`src/rtl/keypad_entry.sv`:
```
// Keypad entry buffer: edge-detects key presses, builds a BCD number and hands it off over valid/ready.
// Optional idle auto-clear is enabled by defining KEYPAD_ENTRY_TIMEOUT_EN.
module keypad_entry #(
    parameter int DIGITS         = 4,
    parameter int TIMEOUT_CYCLES = 50_000_000
) (
    input  logic                         clk,
    input  logic                         rst,
    input  logic [3:0]                   enc_out,
    input  logic                         pressed,
    output logic [4*DIGITS-1:0]          disp_digits,
    output logic [$clog2(DIGITS+1)-1:0]  digit_count,
    output logic [4*DIGITS-1:0]          entry_value,
    output logic                         entry_valid,
    input  logic                         entry_ready,
    output logic                         key_err,
    output logic                         timeout,
    output logic [1:0]                   dbg_state
);
    localparam int BW = 4 * DIGITS;
    localparam int CW = $clog2(DIGITS + 1);
    localparam logic [CW-1:0] MAXC = CW'(DIGITS);

    typedef enum logic [1:0] {
        IDLE  = 2'd0,
        ENTRY = 2'd1,
        DONE  = 2'd2
    } state_t;

    // Handshake: entry_value is offered while entry_valid=1 and is consumed
    // on the first clk edge where entry_valid=1 and entry_ready=1.

    state_t          r_state;
    logic            r_pressed_d;
    logic [BW-1:0]   r_buf;
    logic [CW-1:0]   r_cnt;
    logic [BW-1:0]   r_val;
    logic            r_valid;
    logic            r_err;
    logic            r_to;

    state_t          w_state_nxt;
    logic [BW-1:0]   w_buf_nxt;
    logic [CW-1:0]   w_cnt_nxt;
    logic [BW-1:0]   w_val_nxt;
    logic            w_valid_nxt;
    logic            w_err_nxt;
    logic            w_to_nxt;
    logic            w_key_stb;
    logic            w_to_hit;

    assign w_key_stb = pressed & ~r_pressed_d;

`ifdef KEYPAD_ENTRY_TIMEOUT_EN
    localparam int TW = $clog2(TIMEOUT_CYCLES + 1);
    logic [TW-1:0] r_idle_cnt;

    always_ff @(posedge clk) begin
        if (rst) begin
            r_idle_cnt <= '0;
        end else if (r_state == ENTRY && w_state_nxt == ENTRY && !w_key_stb) begin
            r_idle_cnt <= r_idle_cnt + 1'b1;
        end else begin
            r_idle_cnt <= '0;
        end
    end

    assign w_to_hit = (r_state == ENTRY) && (r_idle_cnt == TW'(TIMEOUT_CYCLES - 1));
`else
    assign w_to_hit = 1'b0;
`endif

    always_comb begin
        w_state_nxt = r_state;
        w_buf_nxt   = r_buf;
        w_cnt_nxt   = r_cnt;
        w_val_nxt   = r_val;
        w_valid_nxt = r_valid;
        w_err_nxt   = 1'b0;
        w_to_nxt    = 1'b0;
        case (r_state)
            DONE: begin
                // Keys are never queued behind a pending entry.
                if (w_key_stb) w_err_nxt = 1'b1;
                if (entry_ready) begin
                    w_valid_nxt = 1'b0;
                    w_buf_nxt   = '0;
                    w_cnt_nxt   = '0;
                    w_state_nxt = IDLE;
                end
            end
            default: begin
                if (w_key_stb) begin
                    if (enc_out <= 4'h9) begin
                        if (r_cnt != MAXC) begin
                            w_buf_nxt   = (r_buf << 4) | BW'(enc_out);
                            w_cnt_nxt   = r_cnt + 1'b1;
                            w_state_nxt = ENTRY;
                        end else begin
                            w_err_nxt = 1'b1;
                        end
                    end else begin
                        case (enc_out)
                            4'hA: begin
                                if (r_cnt != '0) begin
                                    w_buf_nxt = r_buf >> 4;
                                    w_cnt_nxt = r_cnt - 1'b1;
                                    if (r_cnt == CW'(1)) w_state_nxt = IDLE;
                                end else begin
                                    w_err_nxt = 1'b1;
                                end
                            end
                            4'hB: begin
                                w_buf_nxt   = '0;
                                w_cnt_nxt   = '0;
                                w_state_nxt = IDLE;
                            end
                            4'hE: begin
                                if (r_cnt == '0) begin
                                    w_err_nxt = 1'b1;
                                end else begin
                                    w_val_nxt   = r_buf;
                                    w_valid_nxt = 1'b1;
                                    w_state_nxt = DONE;
                                end
                            end
                            default: ;
                        endcase
                    end
                end else if (w_to_hit) begin
                    w_buf_nxt   = '0;
                    w_cnt_nxt   = '0;
                    w_to_nxt    = 1'b1;
                    w_state_nxt = IDLE;
                end
            end
        endcase
    end

    always_ff @(posedge clk) begin
        if (rst) begin
            r_state     <= IDLE;
            r_pressed_d <= 1'b1;
            r_buf       <= '0;
            r_cnt       <= '0;
            r_val       <= '0;
            r_valid     <= 1'b0;
            r_err       <= 1'b0;
            r_to        <= 1'b0;
        end else begin
            r_state     <= w_state_nxt;
            r_pressed_d <= pressed;
            r_buf       <= w_buf_nxt;
            r_cnt       <= w_cnt_nxt;
            r_val       <= w_val_nxt;
            r_valid     <= w_valid_nxt;
            r_err       <= w_err_nxt;
            r_to        <= w_to_nxt;
        end
    end

    assign disp_digits = r_buf;
    assign digit_count = r_cnt;
    assign entry_value = r_val;
    assign entry_valid = r_valid;
    assign key_err     = r_err;
    assign timeout     = r_to;
    assign dbg_state   = r_state;
endmodule

```
`config.mk`:
```
export PLATFORM = asap7
export DESIGN_NAME = keypad_entry
export DESIGN_NICKNAME = d
export VERILOG_FILES = /design/src/rtl/keypad_entry.sv
export SDC_FILE = /design/constraint.sdc
export NUM_CORES = 1
export LEC_CHECK = 0
export BUFFER_PORTS_ARGS = -buffer_cell BUFx2_ASAP7_75t_R
export CORE_ASPECT_RATIO = 2
export CORE_UTILIZATION = 50
export CORNER = WC
export CTS_CLUSTER_SIZE = 12
export DETAILED_ROUTE_END_ITERATION = 12
export HOLD_SLACK_MARGIN = 12.0
export PLACE_DENSITY = 0.84
export SETUP_SLACK_MARGIN = 5.0
export SLEW_MARGIN = 25
export SYNTH_ARGS = -nofsm -noshare
export SYNTH_HDL_FRONTEND = slang
export SYNTH_SLANG_ARGS = --single-unit
```
`constraint.sdc`:
```
# times in ps, capacitances in fF
create_clock -name clk -period 418 [get_ports clk]
set_input_delay 41.8 -clock clk [delete_from_list [all_inputs] [get_ports clk]]
set_output_delay 41.8 -clock clk [all_outputs]
set_load 0.5 [all_outputs]
```
# Yosys cells after proc, flatten, opt, wreduce, memory -nomap -nowiden
# Cells that the tools add are included.
[op_classes]
add_sub_neg = 2
n_mul = 0
div_mod_pow = 0
n_lt_le_gt_ge = 1
n_eq_ne = 13
shifts = 0
n_mux = 37
n_bitwise = 6
reduce_logical = 10
[op_table]
columns = ["cell", "n"]
rows = [
  ["two-way mux 16 bit", 6],
  ["one-hot mux 16 bit (2 select lines)", 1],
  ["two-way mux 3 bit", 6],
  ["two-way mux 2 bit", 8],
  ["OR 16 x 4 -> 16 bit", 1],
  ["AND reduction 5 bit", 3],
  ["two-way mux 1 bit", 13],
  ["equality test 4 bit, second input constant", 3],
  ["inequality test 4 bit, second input constant", 3],
  ["AND reduction 7 bit", 1],
  ["one-hot mux 2 bit (3 select lines)", 1],
  ["one-hot mux 3 bit (2 select lines)", 1],
  ["nonzero test 5 bit", 1],
  ["less-or-equal comparator 4 bit, second input constant", 1],
  ["inequality test 2 x 1 -> 1 bit, second input constant", 2],
  ["inverter 1 bit", 4],
  ["nonzero test 2 bit", 2],
  ["nonzero test 4 bit", 1],
  ["adder 3 x 1 -> 3 bit, second input constant", 1],
  ["equality test 3 x 1 -> 1 bit, second input constant", 1],
  ["logical NOT 3 bit", 1],
  ["inequality test 3 x 1 -> 1 bit, second input constant", 1],
  ["inequality test 3 bit, second input constant", 1],
  ["nonzero test 3 bit", 1],
  ["5 further kinds", 5],
]
[word_totals]
register_bits = 40
latch_bits = 0
mem_bits_rw = 0
mem_bits_ro = 0
input_bits = 8
out_inout_bits = 40
wordCells = 76
n_memories = 0

# Longest topological paths before layout
# Gate-level depths: netlist of the first run.
[logic_depth]
word_depth = 7
ltp_mapped = 8
ltp_nobuf = 5

# Worst setup path before layout of the first run
# Ideal clock, no wire load.
[synth_timing]
kind = "register -> register"
startpoint = "reg r_state[1] (netlist: dbg_state[1])"
endpoint = "reg r_val[7] (netlist: entry_value[7])"
setup_time_ps = 29.9
arrival_time_ps = 394.2
required_ps = 388.1
slack_ps = -6.1
stages_incl_launch_ff = 8
path_buffers = 2
period_less_slack_ps = 424.1
cell_sequence = "DFFHQNx1 INVx5 AND2x4 OR5x2 BUFx5 BUFx6f AND4x1 AOI211x1"
[synth_between]
elab_chain_cells = 3
[synth_rtl]
columns = ["element", "line", "rtl"]
rows = [
  ["from (decl)", "33", "state_t r_state;"],
  ["from (signal assigned)", "151", "r_state <= w_state_nxt;"],
  ["equality test 2 bit", "81", "case (r_state)"],
  ["inverter 1 bit (no source line)", "n/a", ""],
  ["AND reduction 5 bit (no source line)", "n/a", ""],
  ["to (signal assigned)", "155", "r_val <= w_val_nxt;"],
  ["to (decl)", "37", "logic [BW-1:0] r_val;"],
]
# Every way passes these cells.
# A chain may end at the register's enable or synchronous reset.

# Worst setup path in the final report of the first run
[layout_timing]
startpoint = "reg r_state[0] (netlist: dbg_state[0])"
endpoint = "reg r_state[0] (netlist: dbg_state[0])"
[layout_between]
elab_chain_cells = 3
word_cells_on_any_way = 10
classes_between = "6 x eq/ne; 1 x mux; 3 x reduce/logical"
[layout_rtl]
columns = ["element", "line"]
rows = [
  ["equality test 2 bit *", "81"],
  ["inequality test 4 bit (no source line) (tied with other cells)", "n/a"],
  ["AND reduction 7 bit (no source line)", "n/a"],
]
# Mark *: on every way between the ends. The rest lies on a longest branch, timed or not.

==> results of run 1 <==
-- worst max-delay path, stage by stage, from the launching register on --
cell      delay, ps
DFFHQNx1        103
BUFx6f           39
INVx6            10
OR3x2            54
BUFx6f           30
AOI221x1         46
BUFx6f           52
AND4x1           50
AO21x1           29
-- per-stage QoR --
| step | setup slack (ps) | power (mW) | instance area, µm² |
|---|---|---|---|
| after floorplan | 5.03 | 0.121 | 35.5 |
| after global placement | -5.45 | 0.125 | 40.4 |
| after detailed placement | -16.2 | 0.125 | 40.4 |
| after CTS | 1.82 | 0.198 | 42.9 |
| after global routing | -20.6 | 0.204 | 44.2 |
| final | -13.8 | 0.199 | 44.2 |
-- flip-flops by register name, indices dropped and copies added, names as in the netlist --
register / cells
entry_valid: 1
entry_value: 16
r_pressed_d: 1
digit_count: 3
disp_digits: 16
dbg_state: 2
key_err: 1
-- layout make-up --
cell class              instances  area (µm²)
fillers                       369        24.1
multi-input cells             150        19.1
flip-flops and latches         40        11.7
repair buffers                 89        7.51
well taps                      86        2.51
inverters                      45        2.13
clock buffers                   7        1.15
clock inverters                 1      0.0729
tie cells                       1      0.0437
-- cell families after synthesis --
logic type / count (synthesis)
compound gates: 92
buf+inv: 70
simple gates: 55
flops: 40
xor+xnor: 1
other cells: 1
-- power by group --
| group | switching [mW] | internal, mW | total (mW) |
|---|---|---|---|
| Clock | 0.0306 | 0.0443 | 0.0749 |
| Combinational | 0.0162 | 0.0138 | 0.0305 |
| Sequential | 0.00240 | 0.0913 | 0.0938 |
| Total | 0.0492 | 0.149 | 0.199 |
-- layer usage --
metal	global-route usage, %	up-vias
M1	-	1064
M2	14.4	1430
M3	21.9	129
M4	1.73	41
M5	3.59	0
M6	0	0
M7	0	-
-- how the worst min path moves through the flow --
stage	startpoint	to	slack, ps	depth (start not counted)
after global routing	pressed	r_pressed_d	21	3
after detailed placement	pressed	key_err	79	2
after global placement	pressed	key_err	77	2
final	pressed	r_pressed_d	25	3
after floorplan	pressed	key_err	46	1
after CTS	pressed	r_pressed_d	22	3
-- timing repair --
| action | CTS | global route |
|---|---|---|
| setup buffers | 6 | 8 |
| setup endpoints to repair | 29 | 34 |
| gates resized for setup | 5 | 6 |
| pin swaps | 6 | 18 |
| cloned | 3 | 3 |
| hold buffers | 3 | 0 |
| hold endpoints to repair | 3 | 0 |
-- cell usage in the layout, fill, tap and decap left out, types with 2 or more instances in the layout --
cell,count
OA21x2,16
NAND3x2,3
AND2x2,3
BUFx3,4
OA22x2,10
OAI22x1,3
OR4x1,7
NOR2x1,4
INVx2,2
AND4x2,2
INVx1,41
NAND2x1,5
OR3x1,4
BUFx2,71
AO21x1,9
AND3x1,4
BUFx6f,12
OAI21x1,8
BUFx4,5
DFFHQNx1,40
OA211x2,3
AOI21x1,9
AOI211x1,26
AND4x1,18
AO31x2,2
AOI221x1,2
==> metrics.txt, run 1 <==
Tot GR Track Use=~9%; YS warnings=1; dpl cells=about 390; Ports=48; setup_tns=-132 ps; Worst Setup EP=dbg_state[0]; DRC=0; Initial Util=approximately half; utilization after layout=64.7%; CP Launch Type=register; H-tree depth=2; Area contributors post-synth=DFFHQNx1 (33%), AOI211x1 (13%), AND4x1 (5.2%); Crit Path Max Fanout=7; final net count=340; Clock Latency Late Sink=between 80 and 90 ps; Final Hold Fails=0; Worst Clk Skew=about 6.3 ps; Max-Cap Viols=0; Max clock buf depth=2; top-count cell post-synth=INVx1; gpl congestion=approximately 0.53; ANT nets after route=0; uppermost layer routed=M5; Clock transition at path regs=about 37 ps; Finish-stage setup viols=25; post-synthesis compound-gate area fraction=between 30 and 40%; Min Hold Slack=25.1 ps; Max IR drop VDD=roughly 0.005 V; Netlist Area Pre-Place=~35 µm²; die area=~110 µm²; gr ovfl total=0; fin crit period=approximately 430 ps; first-pass GRT wire length=about 1200 µm; Critical Path Start=dbg_state[0]; # diodes=0; Wirelength per Cell=around 1.9 µm; num rows=43; DR iter-0 viols=53; core footprint=a little under 70 µm²; critical path required time=just under 500 ps; Rel. slew slack=a little under half; DRT Pass-1 Iters=4; final period utilization=103%; CTS sink cnt=40; failing checks=setup timing; vias in the first global route=roughly 2.5k; Area Growth Syn to Fin=24.7%; adder-cell share of the synthesized area=0%; FMAX=about 2.3 GHz; dpl hpwl=around 590 µm; RR Startpoint=dbg_state[0]; Leak=between 600 and 700 nW; CP Capture Type=register; xor-xnor portion of the synthesized cell area=less than 1%; synth cell count leaders=INVx1 (41), DFFHQNx1 (40), AOI211x1 (26); status=complete, but fails checks; syn avg cell area=roughly 0.14 µm²; RSZ-0062 raised after global routing=yes; pwr/cell area=around 4500 mW/mm²; Hold Crit Class=in -> reg; main combinational cell family by area after synthesis=compound AO/OA/AOI/OAI gates; FF+latch count, synth=40; wl on M2=between 200 and 250 µm; post-synthesis sequential area ratio=about a third; worst path arrival time=around 500 ps; Final WS setup=-13.8 ps; Non-Filler Instances=between 400 and 500; fraction of registers with async set/reset=0%; area share of the largest cell type after synthesis=about a third; vias per inst=about 6.4; Simple-Gate Fraction of Synth Area=~16%; Via Count=~2.7k; CTS tree=built; Mapped Nets=about 270; pin count of the biggest net entering global routing=22; Slew Limit Fails=0; CTS root buffer=BUFx4; M3 wire len=about 500 µm; Worst R2R Setup Slack=-14 ps; ys flop type=DFFHQNx1; Worst R2R End=dbg_state[0]; worst slew pin tran=around 170 ps; M4 WL=between 40 and 50 µm; leading area contributor after synthesis=DFFHQNx1; Synth cell types=between 40 and 50; share of layout cells above drive strength 1=a little under half; Cells after Synth=between 200 and 300; port bufs=between 40 and 50; Post-Route WL=813 µm; Die X=about 8.0 µm; Reg2Reg Depth=8; Die Span Y=13.9 µm; CTS buffer count=5; kind of critical path=reg -> reg
(Power assumes the default switching activity.)
==> inputs of run 2 (changes only) <==
--- a/config.mk
+++ b/config.mk
@@ -13,7 +13,7 @@
 export DETAILED_ROUTE_END_ITERATION = 12
 export HOLD_SLACK_MARGIN = 12.0
 export PLACE_DENSITY = 0.84
-export SETUP_SLACK_MARGIN = 5.0
+export SETUP_SLACK_MARGIN = 50.0
 export SLEW_MARGIN = 25
 export SYNTH_ARGS = -nofsm -noshare
 export SYNTH_HDL_FRONTEND = slang
==> metrics.txt, run 2 (synthesis gave the netlist of run 1 again) <==
status=completed (was complete, but fails checks); FMAX=2.45 GHz (was 2.32 GHz); Leak=616 nW (was 610 nW); Clock Latency Late Sink=82 ps (was 83 ps); CTS root buffer=BUFx4 (unchanged); gpl congestion=0.536 (was 0.530); first-pass GRT wire length=1240 µm (was 1200 µm); pwr/cell area=4340 mW/mm² (was 4500 mW/mm²); Max clock buf depth=2 (unchanged); vias in the first global route=2648 (was 2531); Slew Limit Fails=0 (unchanged); CTS buffer count=5 (unchanged); worst slew pin tran=173 ps (was 172 ps); utilization after layout=64.2% (was 64.7%); final period utilization=97.5% (was 103%); final net count=337 (was 340); WP buf/inv=3 (was 4); Hold Crit Class=in -> reg (unchanged); DRC=0 (unchanged); gr ovfl total=0 (unchanged); Die X=7.95 µm (unchanged); Tot GR Track Use=9.05% (was 8.81%); CTS sink cnt=40 (unchanged); CTS tree=built (unchanged); FF+latch area=11.7 µm² (unchanged); DR iter-0 viols=53 (unchanged); most frequent cells in the layout=BUFx2 (67), INVx1 (41), DFFHQNx1 (40) (was BUFx2 (71), INVx1 (41), DFFHQNx1 (40)); critical path required time=477 ps (was 484 ps); core footprint=68.3 µm² (unchanged); Via Count=2679 (was 2664); Critical Path Slowest Stage Cell=DFFHQNx1 (unchanged); crit-path cells=BUFx6f -> INVx6 -> OR3x2 -> AO32x1 -> BUFx10 -> OR4x1 -> AOI21x1 (was BUFx6f -> INVx6 -> OR3x2 -> BUFx6f -> AOI221x1 -> BUFx6f -> AND4x1 -> AO21x1); share of layout cells above drive strength 1=44.2% (was 45.0%); Ports=48 (unchanged); Rel. slew slack=46.1% (was 46.2%); Crit Path Max Fanout=14 (was 7); Initial Util=51.9% (unchanged); multi-input logic area=18.7 µm² (was 19.1 µm²); kind of critical path=reg -> reg (unchanged); port bufs=46 (unchanged); pin count of the biggest net entering global routing=32 (was 22); dpl hpwl=591 µm (was 587 µm); ANT nets after route=0 (unchanged); Die Span Y=13.9 µm (unchanged); Finish-stage setup viols=0 (was 25); num rows=43 (unchanged); commonest non-fill, non-tap cell in the layout=BUFx2 (unchanged); CP Launch Type=register (unchanged); Fillers=370 (was 369); # diodes=0 (unchanged); Area Growth Syn to Fin=23.6% (was 24.7%); Final Hold Fails=0 (unchanged); CP Capture Type=register (unchanged); worst path arrival time=467 ps (was 498 ps); DRT Pass-1 Iters=4 (unchanged); Wirelength per Cell=1.97 µm (was 1.94 µm); RSZ-0062 raised after global routing=yes (unchanged); fin crit period=408 ps (was 432 ps); vias per inst=6.44 (was 6.36); worst stage delay on the critical path=84 ps (was 103 ps); Top Family by Delay on Critical Path=simple AND/OR/NAND/NOR gates (was buffers and inverters); Clock transition at path regs=36 ps (was 37 ps); die area=111 µm² (unchanged); setup_tns=0 ps (was -132 ps); Max IR drop VDD=0.00542 V (was 0.00509 V); Post-Route WL=818 µm (was 813 µm); Max-Cap Viols=0 (unchanged); H-tree depth=2 (unchanged); Worst Clk Skew=4.77 ps (was 6.30 ps)
-- run 2: cell count changes in the layout (fill, tap and decap cells not counted), sizes merged --
cell and delta:
NAND3 -2, NOR2 +1, INV -1, BUF -1
-- run 2: stage by stage --
stage          hold WS (ps)  std cells  setup WS [ps]  area, µm²  total power [mW]
6_report               21.5        416           10.5       43.8             0.190
5_1_grt                18.7        416          0.620       43.8             0.194
4_1_cts                18.4        407           17.2       42.6             0.188
3_5_place_dp           77.7        385          -3.61       40.1             0.125
3_3_place_gp           77.2        385           1.18       40.1             0.124
2_1_floorplan          46.0        259           12.3       36.1             0.121
-- run 2: report_power, final --
part	switching [mW]	internal [mW]	total, mW
clock network	0.0300	0.0359	0.0660
registers	0.00247	0.0913	0.0939
logic	0.0160	0.0140	0.0305
-- run 2: routing by layer --
metal / GRT usage (%) / part of all wire (%) / up-vias / wire, µm
M1: - / - / 1057 / -
M2: 15.2 / 29 / 1424 / 237
M3: 21.4 / 60 / 153 / 490
M4: 2.00 / 5.9 / 45 / 48
M5: 4.59 / 4.9 / 0 / 40
M6: 0 / 0 / 0 / 0
M7: 0 / 0 / - / 0
-- run 2: final cells by class --
| type | count | area share, % |
|---|---|---|
| Clock buffer | 8 | 2.36 |
| Inverter | 45 | 4.86 |
| Multi-Input combinational cell | 149 | 42.6 |
| Sequential cell | 40 | 26.6 |
| Tap cell | 86 | 5.72 |
| Tie cell | 1 | 0.0998 |
| Timing Repair Buffer | 87 | 17.7 |
-- run 2: path summary, 6_finish.rpt --
check                                     start  slack, ps  depth (start not counted)              end
worst max-delay path               dbg_state[0]         10                          7   disp_digits[2]
worst min-delay path                        rst         22                          3   disp_digits[1]
worst max register to register     dbg_state[0]         10                          7   disp_digits[2]
worst min register to register  entry_value[10]         85                          1  entry_value[10]
-- run 2: what timing repair did --
action | 4_1_cts | 5_1_grt
endpoints found under the hold margin | 6 | 0
pin swaps | 2 | 0
cloned | 3 | 3
hold buffers | 3 | 0
resized for setup | 8 | 9
setup endpoints to repair | 37 | 37
setup buffers | 8 | 6
-- run 2: worst register-to-register path, delay by kind of cell (launching register included) --
| family | cells | stage delay, ps |
|---|---|---|
| and+or+nand+nor | 2 | 122 |
| AOI/OAI and AO/OA | 2 | 83 |
| DFF | 1 | 84 |
| buffers and inverters | 3 | 98 |
